`src/rtl/sysref_sync_ctrl_if.sv`:
```
// Control/status bundle between the software-facing side and the SYSREF sequencer.
interface sysref_sync_ctrl_if #(
    parameter int CNT_W = 16
);
    logic             sysref_in;
    logic             arm;
    logic             abort;
    logic             busy;
    logic             locked;
    logic             err;
    logic [1:0]       err_code;
    logic             sync_pulse;
    logic             sysref_gated;
    logic [7:0]       edge_count;
    logic [CNT_W-1:0] last_period;

    modport master (
        output sysref_in, arm, abort,
        input  busy, locked, err, err_code, sync_pulse, sysref_gated, edge_count, last_period
    );

    modport slave (
        input  sysref_in, arm, abort,
        output busy, locked, err, err_code, sync_pulse, sysref_gated, edge_count, last_period
    );
endinterface

```
`src/rtl/sysref_sync_ctrl.sv`:
```
// SYSREF capture sequencer: arms on request, qualifies edge-to-edge periods, locks, issues sync pulses.
// Optional build macro SYSREF_GATE_EN forwards SYSREF to the converters only while locked.
module sysref_sync_ctrl #(
    parameter int CNT_W      = 16,
    parameter int PERIOD     = 256,
    parameter int TOL        = 2,
    parameter int LOCK_EDGES = 4,
    parameter int TIMEOUT    = 1024
) (
    input  logic              pl_clk,
    input  logic              pl_rst_n,
    sysref_sync_ctrl_if.slave bus
);
    typedef enum logic [2:0] {
        ST_IDLE,
        ST_ARMED,
        ST_MEASURE,
        ST_LOCKED,
        ST_ERROR
    } state_t;

    localparam logic [1:0]     ERR_NONE    = 2'b00;
    localparam logic [1:0]     ERR_TIMEOUT = 2'b01;
    localparam logic [1:0]     ERR_PERIOD  = 2'b10;
    // Period window is evaluated one bit wider than the counter so PERIOD+TOL never wraps.
    localparam logic [CNT_W:0] LP_LO       = (CNT_W+1)'((PERIOD > TOL) ? PERIOD - TOL : 0);
    localparam logic [CNT_W:0] LP_HI       = (CNT_W+1)'(PERIOD + TOL);
    localparam logic [CNT_W:0] LP_TIMEOUT  = (CNT_W+1)'(TIMEOUT);
    localparam logic [CNT_W:0] LP_ONE_W    = (CNT_W+1)'(1);
    localparam logic [CNT_W-1:0] LP_ONE    = CNT_W'(1);
    localparam logic [7:0]     LP_LOCK     = 8'(LOCK_EDGES);

    state_t           r_state, w_state_nxt;
    logic             r_sysref_q;
    logic [CNT_W-1:0] r_cnt, w_cnt_nxt;
    logic [CNT_W:0]   w_meas;
    logic             w_edge, w_good, w_timeout;
    logic [7:0]       r_edge_count, w_edge_count_nxt, w_count_inc;
    logic [1:0]       r_err_code, w_err_code_nxt;
    logic [CNT_W-1:0] r_last_period, w_last_period_nxt;
    logic             r_busy, r_locked, r_err;
    logic             r_sync_pulse, w_sync_nxt;
    logic             r_sysref_gated, w_gated_nxt;
    logic             w_locked_nxt;

    assign w_edge       = bus.sysref_in & ~r_sysref_q;
    assign w_meas       = {1'b0, r_cnt} + LP_ONE_W;
    assign w_good       = (w_meas >= LP_LO) && (w_meas <= LP_HI);
    assign w_timeout    = (w_meas >= LP_TIMEOUT);
    assign w_count_inc  = (r_edge_count == 8'hFF) ? 8'hFF : r_edge_count + 8'd1;
    assign w_locked_nxt = (w_state_nxt == ST_LOCKED);

`ifdef SYSREF_GATE_EN
    // Requiring locked both before and after keeps the lock-completing edge and the failing edge out.
    assign w_gated_nxt = bus.sysref_in & r_locked & w_locked_nxt;
`else
    assign w_gated_nxt = bus.sysref_in;
`endif

    always_comb begin
        // NOTE: every signal gets a default first so no path leaves one unassigned, which would infer a latch.
        w_state_nxt       = r_state;
        w_err_code_nxt    = r_err_code;
        w_edge_count_nxt  = r_edge_count;
        w_last_period_nxt = r_last_period;
        w_sync_nxt        = 1'b0;
        w_cnt_nxt         = w_edge ? '0 : ((r_cnt == '1) ? r_cnt : r_cnt + LP_ONE);

        if (bus.abort) begin
            w_state_nxt      = ST_IDLE;
            w_err_code_nxt   = ERR_NONE;
            w_edge_count_nxt = 8'd0;
        end else begin
            unique case (r_state)
                ST_IDLE, ST_ERROR: begin
                    if (bus.arm) begin
                        w_state_nxt      = ST_ARMED;
                        w_err_code_nxt   = ERR_NONE;
                        w_edge_count_nxt = 8'd0;
                        w_cnt_nxt        = '0;
                    end
                end
                ST_ARMED: begin
                    if (w_edge) begin
                        w_state_nxt = ST_MEASURE;
                    end else if (w_timeout) begin
                        w_state_nxt    = ST_ERROR;
                        w_err_code_nxt = ERR_TIMEOUT;
                    end
                end
                ST_MEASURE, ST_LOCKED: begin
                    if (w_edge) begin
                        w_last_period_nxt = w_meas[CNT_W] ? '1 : w_meas[CNT_W-1:0];
                        if (w_good) begin
                            w_edge_count_nxt = w_count_inc;
                            if (r_state == ST_LOCKED || w_count_inc == LP_LOCK) begin
                                w_state_nxt = ST_LOCKED;
                                w_sync_nxt  = 1'b1;
                            end
                        end else begin
                            w_state_nxt    = ST_ERROR;
                            w_err_code_nxt = ERR_PERIOD;
                        end
                    end else if (w_timeout) begin
                        w_state_nxt    = ST_ERROR;
                        w_err_code_nxt = ERR_TIMEOUT;
                    end
                end
                default: w_state_nxt = ST_IDLE;
            endcase
        end
    end

    // NOTE: state and outputs use non-blocking assignments so every register samples pre-edge values.
    always_ff @(posedge pl_clk or negedge pl_rst_n) begin
        if (!pl_rst_n) begin
            r_state        <= ST_IDLE;
            r_sysref_q     <= 1'b0;
            r_cnt          <= '0;
            r_edge_count   <= 8'd0;
            r_err_code     <= ERR_NONE;
            r_last_period  <= '0;
            r_busy         <= 1'b0;
            r_locked       <= 1'b0;
            r_err          <= 1'b0;
            r_sync_pulse   <= 1'b0;
            r_sysref_gated <= 1'b0;
        end else begin
            r_state        <= w_state_nxt;
            r_sysref_q     <= bus.sysref_in;
            r_cnt          <= w_cnt_nxt;
            r_edge_count   <= w_edge_count_nxt;
            r_err_code     <= w_err_code_nxt;
            r_last_period  <= w_last_period_nxt;
            r_busy         <= (w_state_nxt == ST_ARMED) || (w_state_nxt == ST_MEASURE) || w_locked_nxt;
            r_locked       <= w_locked_nxt;
            r_err          <= (w_state_nxt == ST_ERROR);
            r_sync_pulse   <= w_sync_nxt;
            r_sysref_gated <= w_gated_nxt;
        end
    end

    assign bus.busy         = r_busy;
    assign bus.locked       = r_locked;
    assign bus.err          = r_err;
    assign bus.err_code     = r_err_code;
    assign bus.sync_pulse   = r_sync_pulse;
    assign bus.sysref_gated = r_sysref_gated;
    assign bus.edge_count   = r_edge_count;
    assign bus.last_period  = r_last_period;
endmodule

```
`src/flat_wrapper.sv`:
```
// flat-port wrapper written by rule: the top's interface ports become plain ports
module sysref_sync_ctrl_flat 
#(
    parameter int CNT_W      = 16,
    parameter int PERIOD     = 256,
    parameter int TOL        = 2,
    parameter int LOCK_EDGES = 4,
    parameter int TIMEOUT    = 1024
)
  (pl_clk, pl_rst_n, bus_sysref_in, bus_arm, bus_abort, bus_busy, bus_locked, bus_err, bus_err_code, bus_sync_pulse, bus_sysref_gated, bus_edge_count, bus_last_period);
  sysref_sync_ctrl_if #(.CNT_W(CNT_W)) bus_i ();
  input  logic pl_clk;
  input  logic pl_rst_n;
  input wire logic [$bits(bus_i.sysref_in)-1:0] bus_sysref_in;
  input wire logic [$bits(bus_i.arm)-1:0] bus_arm;
  input wire logic [$bits(bus_i.abort)-1:0] bus_abort;
  output wire logic [$bits(bus_i.busy)-1:0] bus_busy;
  output wire logic [$bits(bus_i.locked)-1:0] bus_locked;
  output wire logic [$bits(bus_i.err)-1:0] bus_err;
  output wire logic [$bits(bus_i.err_code)-1:0] bus_err_code;
  output wire logic [$bits(bus_i.sync_pulse)-1:0] bus_sync_pulse;
  output wire logic [$bits(bus_i.sysref_gated)-1:0] bus_sysref_gated;
  output wire logic [$bits(bus_i.edge_count)-1:0] bus_edge_count;
  output wire logic [$bits(bus_i.last_period)-1:0] bus_last_period;
  assign bus_i.sysref_in = bus_sysref_in;
  assign bus_i.arm = bus_arm;
  assign bus_i.abort = bus_abort;
  assign bus_busy = bus_i.busy;
  assign bus_locked = bus_i.locked;
  assign bus_err = bus_i.err;
  assign bus_err_code = bus_i.err_code;
  assign bus_sync_pulse = bus_i.sync_pulse;
  assign bus_sysref_gated = bus_i.sysref_gated;
  assign bus_edge_count = bus_i.edge_count;
  assign bus_last_period = bus_i.last_period;
  sysref_sync_ctrl #(.CNT_W(CNT_W), .PERIOD(PERIOD), .TOL(TOL), .LOCK_EDGES(LOCK_EDGES), .TIMEOUT(TIMEOUT)) u_core (.pl_clk(pl_clk), .pl_rst_n(pl_rst_n), .bus(bus_i));
endmodule
```
`config.mk`:
```
export PLATFORM = ihp-sg13g2
export DESIGN_NAME = sysref_sync_ctrl_flat
export DESIGN_NICKNAME = d
export VERILOG_FILES = /design/src/rtl/sysref_sync_ctrl_if.sv /design/src/rtl/sysref_sync_ctrl.sv /design/src/flat_wrapper.sv
export SDC_FILE = /design/constraint.sdc
export NUM_CORES = 1
export LEC_CHECK = 0
export BUFFER_PORTS_ARGS = -buffer_cell sg13g2_buf_2
export CORE_UTILIZATION = 61
export CTS_BUF_LIST = sg13g2_buf_8 sg13g2_buf_16
export DETAILED_ROUTE_END_ITERATION = 8
export PLACE_DENSITY = 0.84
export SLEW_MARGIN = 0
export SYNTH_ARGS = -nofsm -noshare
export SYNTH_HDL_FRONTEND = slang
export SYNTH_SLANG_ARGS = --single-unit
```
`constraint.sdc`:
```
create_clock -name pl_clk -period 3.95 [get_ports pl_clk]
set_clock_uncertainty 0.05 [all_clocks]
set_input_delay 0.1975 -clock pl_clk [delete_from_list [all_inputs] [get_ports pl_clk]]
set_output_delay 0.1975 -clock pl_clk [all_outputs]
set_load 0.01 [all_outputs]
```
[After elaboration in Yosys (flattened, before gate mapping)]
Index checks and enable logic that the tools add are counted.
Word-level totals
  input port bits: 5
  register bits after elaboration: 50
Operators by class
  muxes and demuxes: 32
  equal/unequal tests: 16
  magnitude comparators: 3
  add/subtract/negate cells: 3
  reduce and logical (&&, ||, !) cells: 12
  bitwise logic cells: 3
Operators by type and width (count)
  two-way mux 16 bit: 6
  two-way mux 8 bit: 5
  two-way mux 3 bit: 7
  adder 16 x 1 -> 17 bit (second input constant): 1
  >= comparator 17 x 11 -> 1 bit (second input constant): 1
  >= comparator 17 x 8 -> 1 bit (second input constant): 1
  <= comparator 17 x 9 -> 1 bit (second input constant): 1
  adder 16 x 1 -> 16 bit (second input constant): 1
  == test 16 bit (second input constant): 1
  case mux 8 bit (2 select lines): 1
  == test 3 x 2 -> 1 bit (second input constant): 4
  two-way mux 2 bit: 6
  case mux 3 bit (3 select lines): 1
  adder 8 x 1 -> 8 bit (second input constant): 1
  == test 8 x 3 -> 1 bit (second input constant): 1
  == test 8 bit (second input constant): 1
  AND reduction 4 bit: 2
  == test 3 x 1 -> 1 bit (second input constant): 2
  == test 3 bit (second input constant): 2
  != test 3 x 2 -> 1 bit (second input constant): 2
  != test 3 bit (second input constant): 2
  case mux 2 bit (3 select lines): 1
  two-way mux 1 bit: 5
  != test 4 bit (second input constant): 1
  other kinds (9): 13

[Logic depth before layout (Yosys ltp)]
Gate-level depths: netlist (run 1).
  depth in word-level cells: 12
  mapped depth: 8
  mapped depth without buffers: 6

[Least setup slack after synthesis (run 1)]
OpenSTA, ideal clock, no wires.
  kind: reg-to-reg
  from: register u_core.r_cnt[6]
  to: register u_core.r_edge_count[0], in the netlist u_core.bus.edge_count[0]
  setup time: 123 ps
  data required time: 3777 ps
  buffers on the path: 1
  stages on the path, launching flop included: 7
  period minus slack after synthesis: 1541 ps
  slack: 2409 ps
  arrival time: 1368 ps
  cell sequence: dfrbpq_1 -> nand4_1 -> or4_1 -> a221oi_1 -> a21o_2 -> buf_8 -> mux2_2
On the way
  longest elaborated chain between the ends: 5
  elaborated cells between the ends (all ways): 6
  classes of those cells: add/sub: 1; order compare: 2; eq/ne: 1; reduce/logical: 2
RTL lines
  start: declaration: RTL line sysref_sync_ctrl.sv:35  | logic [CNT_W-1:0] r_cnt, w_cnt_nxt;
  start signal: assignment: RTL line sysref_sync_ctrl.sv:131  | r_cnt <= w_cnt_nxt;
  adder 16 x 1 -> 17 bit (*): RTL line sysref_sync_ctrl.sv:47  | assign w_meas = {1'b0, r_cnt} + LP_ONE_W;
  >= comparator 17 x 8 -> 1 bit / <= comparator 17 x 9 -> 1 bit (equally long branches): RTL line sysref_sync_ctrl.sv:48  | assign w_good = (w_meas >= LP_LO) && (w_meas <= LP_HI);
  logical AND 1 bit (*): RTL line sysref_sync_ctrl.sv:48
  != test 3 x 2 -> 1 bit (no source line) (*)
  AND reduction 4 bit (no source line) (*)
  end signal: assignment: RTL line sysref_sync_ctrl.sv:132  | r_edge_count <= w_edge_count_nxt;
  end: declaration: RTL line sysref_sync_ctrl.sv:38  | logic [7:0] r_edge_count, w_edge_count_nxt, w_count_inc;
Every way passes the cells marked *; elsewhere a longest branch is shown, timed or not.
A chain may end at the register's enable or synchronous reset.

[Worst setup path in the final report (run 1)]
  from: register u_core.r_cnt[0]
  to: register u_core.r_last_period[8], in the netlist u_core.bus.last_period[8]
On the way
  longest elaborated chain between the ends: 2
RTL lines
  adder 16 x 1 -> 17 bit: RTL line sysref_sync_ctrl.sv:47
  two-way mux 16 bit: RTL line sysref_sync_ctrl.sv:93  | w_last_period_nxt = w_meas[CNT_W] ? '1 : w_meas[CNT_W-1:0];
  end signal: assignment: RTL line sysref_sync_ctrl.sv:134  | r_last_period <= w_last_period_nxt;
  end: declaration: RTL line sysref_sync_ctrl.sv:40  | logic [CNT_W-1:0] r_last_period, w_last_period_nxt;
No other way between the ends.

==> impl_metrics.env, run 1 <==
export IMPL_period_share=0.503
export IMPL_yosysWarningCount=1
export IMPL_ys_ff_latch=49
export IMPL_crit_arrival_ns=1.99
export IMPL_synth_flop_cell="dfrbpq_1"
export IMPL_gp_congestion=0.462
export IMPL_clk_pin_slew_ns=0.03
export IMPL_maxCapViolCount=0
export IMPL_synth_cells=242
export IMPL_row_count=21
export IMPL_fmax_ghz=0.503
export IMPL_r2r_end="u_core.bus.last_period[8]$_DFFE_PN0P_"
export IMPL_end_kind="flip-flop"
export IMPL_p_total_uw=1120
export IMPL_cts_repair_resized=0
export IMPL_detail_route_antenna_nets=0
export IMPL_slew_limit_headroom=0.817
export IMPL_holdWs_ns=0.0785
export IMPL_grt_pass1_vias=1915
export IMPL_cp_required_ns=3.95
export IMPL_tightest_slew_ns=0.460
export IMPL_final_area_um2=4850
export IMPL_ff2ff_setup_slack_ns=1.96
export IMPL_grt_usage=0.0733
export IMPL_dp_slack_ns=2.04
export IMPL_clock_sinks=49
export IMPL_synth_net_count=247
export IMPL_clk_latency_ns=0.17
export IMPL_grt_overflow=0
export IMPL_status="finished, final reports clean"
export IMPL_synth_top_area_cell="dfrbpq_1"
export IMPL_die_h_um=119
export IMPL_layout_drive_gt1_share=0.156
export IMPL_drt_iter0_markers=142
export IMPL_wl_per_cell_um=23.3
export IMPL_tapCellCount=0
export IMPL_reg2reg_depth=8
export IMPL_hp_class="input port to flip-flop"
export IMPL_htreeDepth=3
export IMPL_drv_fanout=0
export IMPL_grt_start_max_net_pins=9
export IMPL_drc_errors=0
export IMPL_slew_violations=0
export IMPL_multiInputGateArea_um2=1710
export IMPL_period_needed_ns=1.99
export IMPL_whs_path_depth=1
export IMPL_worstSetupEndpoint="u_core.bus.last_period[8]$_DFFE_PN0P_"
export IMPL_grt_setup_unrepaired="false"
export IMPL_hold_buffers=0
export IMPL_crit_start="u_core.r_cnt[0]$_DFF_PN0_"
export IMPL_critPathKind="flip-flop to flip-flop"
export IMPL_place_hpwl_um=5330
export IMPL_irDropWorstVdd_mv=2.84
export IMPL_post_dp_cell_area_um2=4600
export IMPL_netlist_top_cells_count="49 x dfrbpq_1, 32 x nor2_1, 31 x a21oi_1"
export IMPL_critPathLaunchType="flip-flop"
export IMPL_yosys_area_top_type_share=0.564
export IMPL_grt_antenna_before_repair=0
export IMPL_num_io_pins=36
export IMPL_syn_avg_cell_area_um2=17.6
export IMPL_rr_startpoint="u_core.r_cnt[0]$_DFF_PN0_"
export IMPL_power_density_nw_per_um2=230
export IMPL_final_nets=301
export IMPL_cts_tree="done"
export IMPL_ys_seq_area_frac=0.564
export IMPL_vias=1920
export IMPL_synth_most_common_cell="dfrbpq_1"
export IMPL_worst_slack_ns=1.96
export IMPL_synth_cell_types=30
export IMPL_finalSetupViolCount=0
export IMPL_die_w_um=119
export IMPL_fin_tns_setup_ns=0
export IMPL_io_buffer_count=35
export IMPL_core_um2=6590
export IMPL_synthTopCellsByArea="dfrbpq_1 56%, a21oi_1 6.6%, nor2_1 5.5%"
export IMPL_drtPass1Iterations=6
export IMPL_drt_wl_total_um=7010
export IMPL_postCtsSetupBuffers=0
export IMPL_dieArea_um2=14000
export IMPL_grt_first_pass_wirelength_um=11700
export IMPL_ctsRootBufferMaster="buf_8"
export IMPL_cp_max_fo=8
export IMPL_numCtsBuffers=9
export IMPL_start_util=0.645
export IMPL_clk_path_buf_depth=2
export IMPL_p_leak_uw=0.139
export IMPL_n_antenna_cell=0
export IMPL_hold_violations=0
export IMPL_synthToLayoutAreaGrowth_pct=14.0
export IMPL_synth_area_um2=4250
export IMPL_regArea_um2=2400
export IMPL_drt_vias_per_instance=6.38
export IMPL_fillers=285
==> worst max-delay path, cell delays in order (launching register included) <==
cell      delay (ns)
dfrbpq_1        0.25
nand4_1         0.33
nor3_2          0.29
and4_1          0.26
nand3_1         0.17
buf_1           0.16
buf_1           0.16
a21oi_1         0.10
a21o_1          0.09
==> layout by cell type, fill, tap and decap left out, types with 8 or more instances in the layout <==
cell       n
inv_1     16
o21ai_1    9
dfrbpq_1  49
nand2_1   19
buf_2     35
nor2_1    32
and2_1    14
buf_8      9
a21oi_1   31
nand3_1   10
nand2b_1   8
buf_1     16
==> flip-flops by register name (all words and copies together) (netlist names) <==
register / cells
u_core.r_cnt: 16
u_core.bus.locked: 1
u_core.bus.sync_pulse: 1
u_core.bus.err: 1
u_core.bus.err_code: 2
u_core.bus.last_period: 16
u_core.r_state: 2
u_core.bus.edge_count: 8
u_core.bus.busy: 1
u_core.r_sysref_q: 1
==> per-layer routing <==
layer | track usage | wire, µm | vias up
Metal2 | 0.193 | 3850 | 874
Metal5 | 0 | 0 | -
Metal1 | - | - | 989
Metal3 | 0.110 | 2960 | 57
Metal4 | 0.000339 | 204 | 0
==> per-stage QoR <==
stage,std cells,utilization
2_1_floorplan,242,-
3_3_place_gp,285,0.697
3_5_place_dp,285,0.697
4_1_cts,301,0.735
5_1_grt,301,0.735
6_report,301,0.735
==> power breakdown <==
group	internal, µW	switching (µW)	total, µW
combinational	37.9	44.3	82.2
sequential	722	16.4	738
clock	173	123	296
total	933	184	1120
==> worst min-delay path by stage <==
stage / startpoint / slack (ns) / endpoint
after floorplan: bus_sysref_in / 0.18 / u_core.r_sysref_q$_DFF_PN0_
after global placement: u_core.bus.last_period[14]$_DFFE_PN0P_ / 0.23 / u_core.bus.last_period[14]$_DFFE_PN0P_
after detailed placement: u_core.bus.last_period[14]$_DFFE_PN0P_ / 0.23 / u_core.bus.last_period[14]$_DFFE_PN0P_
after CTS: bus_sysref_in / 0.07 / u_core.r_sysref_q$_DFF_PN0_
after global routing: bus_sysref_in / 0.06 / u_core.r_sysref_q$_DFF_PN0_
final: bus_sysref_in / 0.08 / u_core.r_sysref_q$_DFF_PN0_
==> logic make-up after synthesis <==
| family | share of synthesized area |
|---|---|
| AOI/OAI and AO/OA | 0.126 |
| muxes | 0.0218 |
| buffers and inverters | 0.0324 |
| and+or+nand+nor | 0.228 |
| DFF | 0.564 |
| xor gates and xnor gates | 0.0273 |
==> area by class of cell <==
cell class	count	share of cell area
clock buffer	9	0.0438
clock inverter	7	0.00786
inverter	9	0.0101
multi-input combinational	176	0.354
sequential	49	0.495
timing repair buffer	51	0.0894
No activity file was read; power rests on OpenSTA's default activity.
==> inputs of run 2 (changes only) <==
- CORE_UTILIZATION: 61 -> 51
- PLACE_DENSITY: 0.84 -> 0.74
- clock period: 3.95 -> 1.6 ns (I/O delays scaled with it)
==> impl_metrics.env, run 2 (synthesis results as in run 1) <==
export IMPL_drc_errors=0
export IMPL_slew_violations=0
export IMPL_row_count=23
export IMPL_dpl_cell_count=294
export IMPL_place_hpwl_um=5370
export IMPL_clk_pin_slew_ns=0.03
export IMPL_crit_buf_inv=2
export IMPL_die_h_um=126
export IMPL_start_util=0.539
export IMPL_min_from="bus_abort"
export IMPL_power_density_nw_per_um2=555
export IMPL_min_to="u_core.bus.err_code[0]$_DFFE_PN0P_"
export IMPL_metal4WireLength_um=147
export IMPL_rr_startpoint="u_core.r_cnt[6]$_DFF_PN0_"
export IMPL_p_leak_uw=0.208
export IMPL_ff2ff_setup_slack_ns=0.12
export IMPL_metal3WireLength_um=3100
export IMPL_crit_chain="nand4_1, or4_1, a221oi_1, buf_2, a21o_2, buf_1, a22oi_1"
export IMPL_multiInputGateArea_um2=1710
export IMPL_grt_first_pass_wirelength_um=11700
export IMPL_wl_metal2_um=3770
export IMPL_reg2reg_depth=7
export IMPL_grt_antenna_before_repair=0
export IMPL_cp_required_ns=1.60
export IMPL_wl_per_cell_um=22.4
export IMPL_final_cell_mix="49 x dfrbpq_1, 36 x buf_2, 32 x nor2_1, 31 x a21oi_1, 24 x buf_1"
export IMPL_critPathLaunchType="flip-flop"
export IMPL_drv_fanout=0
export IMPL_period_share=0.928
export IMPL_htreeDepth=3
export IMPL_layout_drive_gt1_share=0.160
export IMPL_final_nets=313
export IMPL_hp_class="input port to flip-flop"
export IMPL_grt_pass1_vias=1954
export IMPL_crit_arrival_ns=1.49
export IMPL_status="finished, final reports clean"
export IMPL_grt_usage=0.0658
export IMPL_tapCellCount=0
export IMPL_whs_path_depth=2
export IMPL_irDropWorstVdd_mv=5.10
export IMPL_grt_overflow=0
export IMPL_drt_iter0_markers=106
export IMPL_critPathKind="flip-flop to flip-flop"
export IMPL_io_buffer_count=35
export IMPL_end_kind="flip-flop"
export IMPL_crit_family="simple AND/OR/NAND/NOR gates"
export IMPL_num_io_pins=36
export IMPL_hold_violations=0
export IMPL_numCtsBuffers=9
export IMPL_slew_limit_headroom=0.903
export IMPL_r2r_end="u_core.bus.edge_count[5]$_DFFE_PN0P_"
export IMPL_clk_latency_ns=0.18
export IMPL_detail_route_antenna_nets=0
export IMPL_drt_vias_per_instance=6.05
export IMPL_ctsRootBufferMaster="buf_8"
export IMPL_cp_slowest_cell="or4_1"
export IMPL_cts_repair_resized=0
export IMPL_top_layer="Metal4"
export IMPL_cp_max_fo=8
export IMPL_vias=1893
export IMPL_tightest_slew_ns=0.243
export IMPL_dieArea_um2=16000
export IMPL_die_w_um=126
export IMPL_cp_depth=7
export IMPL_cp_slowest_stage_delay_ns=0.27
export IMPL_regArea_um2=2400
export IMPL_fin_tns_setup_ns=0
export IMPL_drtPass1Iterations=4
export IMPL_core_um2=7890
export IMPL_finalSetupViolCount=0
export IMPL_fmax_ghz=0.674
export IMPL_clk_path_buf_depth=2
export IMPL_crit_start="u_core.r_cnt[6]$_DFF_PN0_"
export IMPL_clock_sinks=49
export IMPL_final_common_cell="dfrbpq_1"
export IMPL_cts_tree="done"
export IMPL_instances_no_fill=313
export IMPL_grt_start_max_net_pins=9
export IMPL_gp_congestion=0.455
export IMPL_synthToLayoutAreaGrowth_pct=16.6
export IMPL_drt_wl_total_um=7020
export IMPL_period_needed_ns=1.48
export IMPL_grt_setup_unrepaired="false"
export IMPL_n_antenna_cell=0
export IMPL_maxCapViolCount=0
export IMPL_fillers=410
[run 2: changes by cell type in the layout (fill, tap and decap cells not counted), sizes merged]
cell         delta
buf            +11
dlygate4sd3     +1
[run 2: metal layers]
| metal | up-vias | global-route usage |
|---|---|---|
| Metal3 | 31 | 0.102 |
| Metal4 | 0 | 0 |
| Metal5 | - | 0 |
| Metal1 | 1013 | - |
| Metal2 | 849 | 0.169 |
[run 2: layout make-up]
class                   instances  share of cell area
clock inverters                 7             0.00768
multi-input cells             176               0.346
inverters                       9             0.00988
clock buffers                   9              0.0428
repair buffers                 63               0.110
flip-flops and latches         49               0.484
[run 2: worst max path at each step]
stage	endpoint	slack [ns]
after floorplan	u_core.bus.edge_count[0]$_DFFE_PN0P_	0.06
after global placement	u_core.bus.edge_count[1]$_DFFE_PN0P_	0.08
after detailed placement	u_core.bus.edge_count[0]$_DFFE_PN0P_	0.05
after CTS	u_core.bus.edge_count[3]$_DFFE_PN0P_	0.04
after global routing	u_core.bus.edge_count[1]$_DFFE_PN0P_	0.03
final	u_core.bus.edge_count[5]$_DFFE_PN0P_	0.12
[run 2: what timing repair did]
item,in CTS,in global routing
hold endpoints to repair,1,0
hold buffers,1,0
setup endpoints to repair,0,21
setup buffers,0,2
[run 2: where the power goes]
part	internal (µW)	switching, µW	total [µW]
Clock	427	303	729
Combinational	96.4	112	209
Sequential	1780	35.1	1820
Total	2300	450	2760
[run 2: through the flow]
| step | worst slack [ns] | utilization | hold WS (ns) | power [µW] | area (µm²) |
|---|---|---|---|---|---|
| final | 0.116 | 0.629 | 0.0506 | 2760 | 4960 |
| after global routing | 0.0253 | 0.629 | 0.0404 | 2860 | 4960 |
| after CTS | 0.0362 | 0.626 | 0.0402 | 2780 | 4940 |
| after detailed placement | 0.0472 | 0.592 | 0.138 | 2040 | 4670 |
| after global placement | 0.0772 | 0.592 | 0.134 | 2040 | 4670 |
| after floorplan | 0.0590 | - | 0.0622 | 1940 | 4250 |
==> inputs of run 3 (changes only) <==
- PLACE_DENSITY: 0.74 -> 0.77
==> impl_metrics.env, run 3 (synthesis results as in run 1) <==
export IMPL_fillers=407
export IMPL_post_route_util=0.631
export IMPL_period_needed_ns=1.53
export IMPL_rr_startpoint="u_core.r_cnt[6]$_DFF_PN0_"
export IMPL_status="finished, final reports clean"
export IMPL_drv_fanout=0
export IMPL_io_buffer_count=35
export IMPL_ff2ff_setup_slack_ns=0.07
export IMPL_cp_required_ns=1.60
export IMPL_tapCellCount=0
export IMPL_clk_pin_slew_ns=0.03
export IMPL_period_share=0.953
export IMPL_grt_first_pass_wirelength_um=12000
export IMPL_swShare=0.167
export IMPL_vias=1942
export IMPL_finalSetupViolCount=0
export IMPL_ctsRootBufferMaster="buf_8"
export IMPL_hp_class="input port to flip-flop"
export IMPL_slew_violations=0
export IMPL_drtPass1Iterations=4
export IMPL_p_leak_uw=0.207
export IMPL_cts_repair_resized=0
export IMPL_reg2reg_depth=8
export IMPL_die_w_um=126
export IMPL_regArea_um2=2400
export IMPL_intPower_uw=2310
export IMPL_p_clk_frac=0.266
export IMPL_power_density_nw_per_um2=556
export IMPL_n_antenna_cell=0
export IMPL_metal4WireLength_um=179
export IMPL_tightest_slew_ns=0.371
export IMPL_critPathLaunchType="flip-flop"
export IMPL_layout_drive_gt1_share=0.151
export IMPL_fmax_ghz=0.656
export IMPL_drt_wl_total_um=7450
export IMPL_worstSetupEndpoint="u_core.bus.locked$_DFF_PN0_"
export IMPL_final_common_cell="dfrbpq_1"
export IMPL_crit_start="u_core.r_cnt[6]$_DFF_PN0_"
export IMPL_critPathKind="flip-flop to flip-flop"
export IMPL_dieArea_um2=16000
export IMPL_numCtsBuffers=9
export IMPL_fin_tns_setup_ns=0
export IMPL_wl_metal2_um=4130
export IMPL_htreeDepth=3
export IMPL_irDropWorstVdd_mv=3.63
export IMPL_clk_path_buf_depth=2
export IMPL_hold_violations=0
export IMPL_final_cell_mix="49 x dfrbpq_1, 36 x buf_2, 32 x nor2_1, 31 x a21oi_1, 30 x buf_1"
export IMPL_grt_antenna_before_repair=0
export IMPL_switching_power_uw=461
export IMPL_slew_limit_headroom=0.852
export IMPL_row_count=23
export IMPL_clk_latency_ns=0.18
export IMPL_end_kind="flip-flop"
export IMPL_grt_usage=0.0675
export IMPL_power_frac_comb=0.077
export IMPL_final_nets=317
export IMPL_grt_start_max_net_pins=9
export IMPL_clock_sinks=49
export IMPL_r2r_end="u_core.bus.locked$_DFF_PN0_"
export IMPL_place_hpwl_um=5700
export IMPL_num_io_pins=36
export IMPL_die_h_um=126
export IMPL_metal3WireLength_um=3140
export IMPL_drt_iter0_markers=96
export IMPL_drt_vias_per_instance=6.13
export IMPL_multiInputGateArea_um2=1710
export IMPL_p_seq_frac=0.658
export IMPL_start_util=0.539
export IMPL_synthToLayoutAreaGrowth_pct=17.0
export IMPL_cts_tree="done"
export IMPL_drc_errors=0
export IMPL_detail_route_antenna_nets=0
export IMPL_core_um2=7890
export IMPL_cp_max_fo=5
export IMPL_grt_overflow=0
export IMPL_gp_congestion=0.455
export IMPL_grt_pass1_vias=1967
export IMPL_wl_per_cell_um=23.5
export IMPL_maxCapViolCount=0
export IMPL_crit_arrival_ns=1.53
## run 3: changes by cell type in the layout (fill, tap and decap cells not counted), sizes merged
cell  previous run  this run
buf             71        75
## run 3: what timing repair did
| item | in CTS | in global routing |
|---|---|---|
| endpoints found under the setup margin | 0 | 4 |
| endpoints found under the hold margin | 1 | 0 |
| setup buffers | 0 | 2 |
| hold buffers | 1 | 0 |
## run 3: worst min-delay path by stage
| stage | start | cells past startpoint | endpoint |
|---|---|---|---|
| floorplan | bus_sysref_in | 0 | u_core.r_sysref_q$_DFF_PN0_ |
| global placement | bus_sysref_in | 1 | u_core.r_sysref_q$_DFF_PN0_ |
| detailed placement | bus_sysref_in | 1 | u_core.r_sysref_q$_DFF_PN0_ |
| CTS | pl_rst_n | 1 | u_core.r_cnt[0]$_DFF_PN0_ |
| global route | pl_rst_n | 1 | u_core.bus.last_period[5]$_DFFE_PN0P_ |
| finish | bus_abort | 2 | u_core.bus.err_code[0]$_DFFE_PN0P_ |
## run 3: metrics by stage
step                      cell area [µm²]  hold slack, ns  setup WS (ns)  instances  power (µW)
after global routing                 4980          0.0402       -0.00478        317        2860
after floorplan                      4250          0.0622         0.0590        242        1940
final                                4980          0.0422         0.0749        317        2770
after global placement               4690           0.136          0.155        298        2040
after detailed placement             4690           0.137         0.0884        298        2050
after CTS                            4960          0.0388         0.0651        315        2780
## run 3: power by group through the flow
| stage | sequential [µW] | clock (µW) | combinational [µW] |
|---|---|---|---|
| 6_report | 1820 | 735 | 212 |
| 5_1_grt | 1830 | 797 | 236 |
| 4_1_cts | 1820 | 747 | 217 |
| 3_5_place_dp | 1840 | 0 | 215 |
| 3_3_place_gp | 1830 | 0 | 207 |
| 2_1_floorplan | 1840 | 0 | 94.1 |
## run 3: critical path, cell delays in order, from the launching register on
cell      delay (ns)
dfrbpq_1        0.22
nand4_1         0.16
or4_1           0.25
a221oi_1        0.17
buf_2           0.13
buf_1           0.12
a21o_1          0.10
a22oi_1         0.12
nor2_1          0.08
## run 3: area by class of cell
class | instances | area share
clock buffer | 9 | 0.0427
clock inverter | 7 | 0.00766
inverter | 9 | 0.00985
multi-input combinational | 176 | 0.345
sequential | 49 | 0.482
timing repair buffer | 67 | 0.113
## run 3: metal layers
| layer | GRT usage | part of all wire |
|---|---|---|
| Metal2 | 0.181 | 0.55 |
| Metal5 | 0 | 0 |
| Metal4 | 0 | 0.024 |
| Metal3 | 0.0993 | 0.42 |
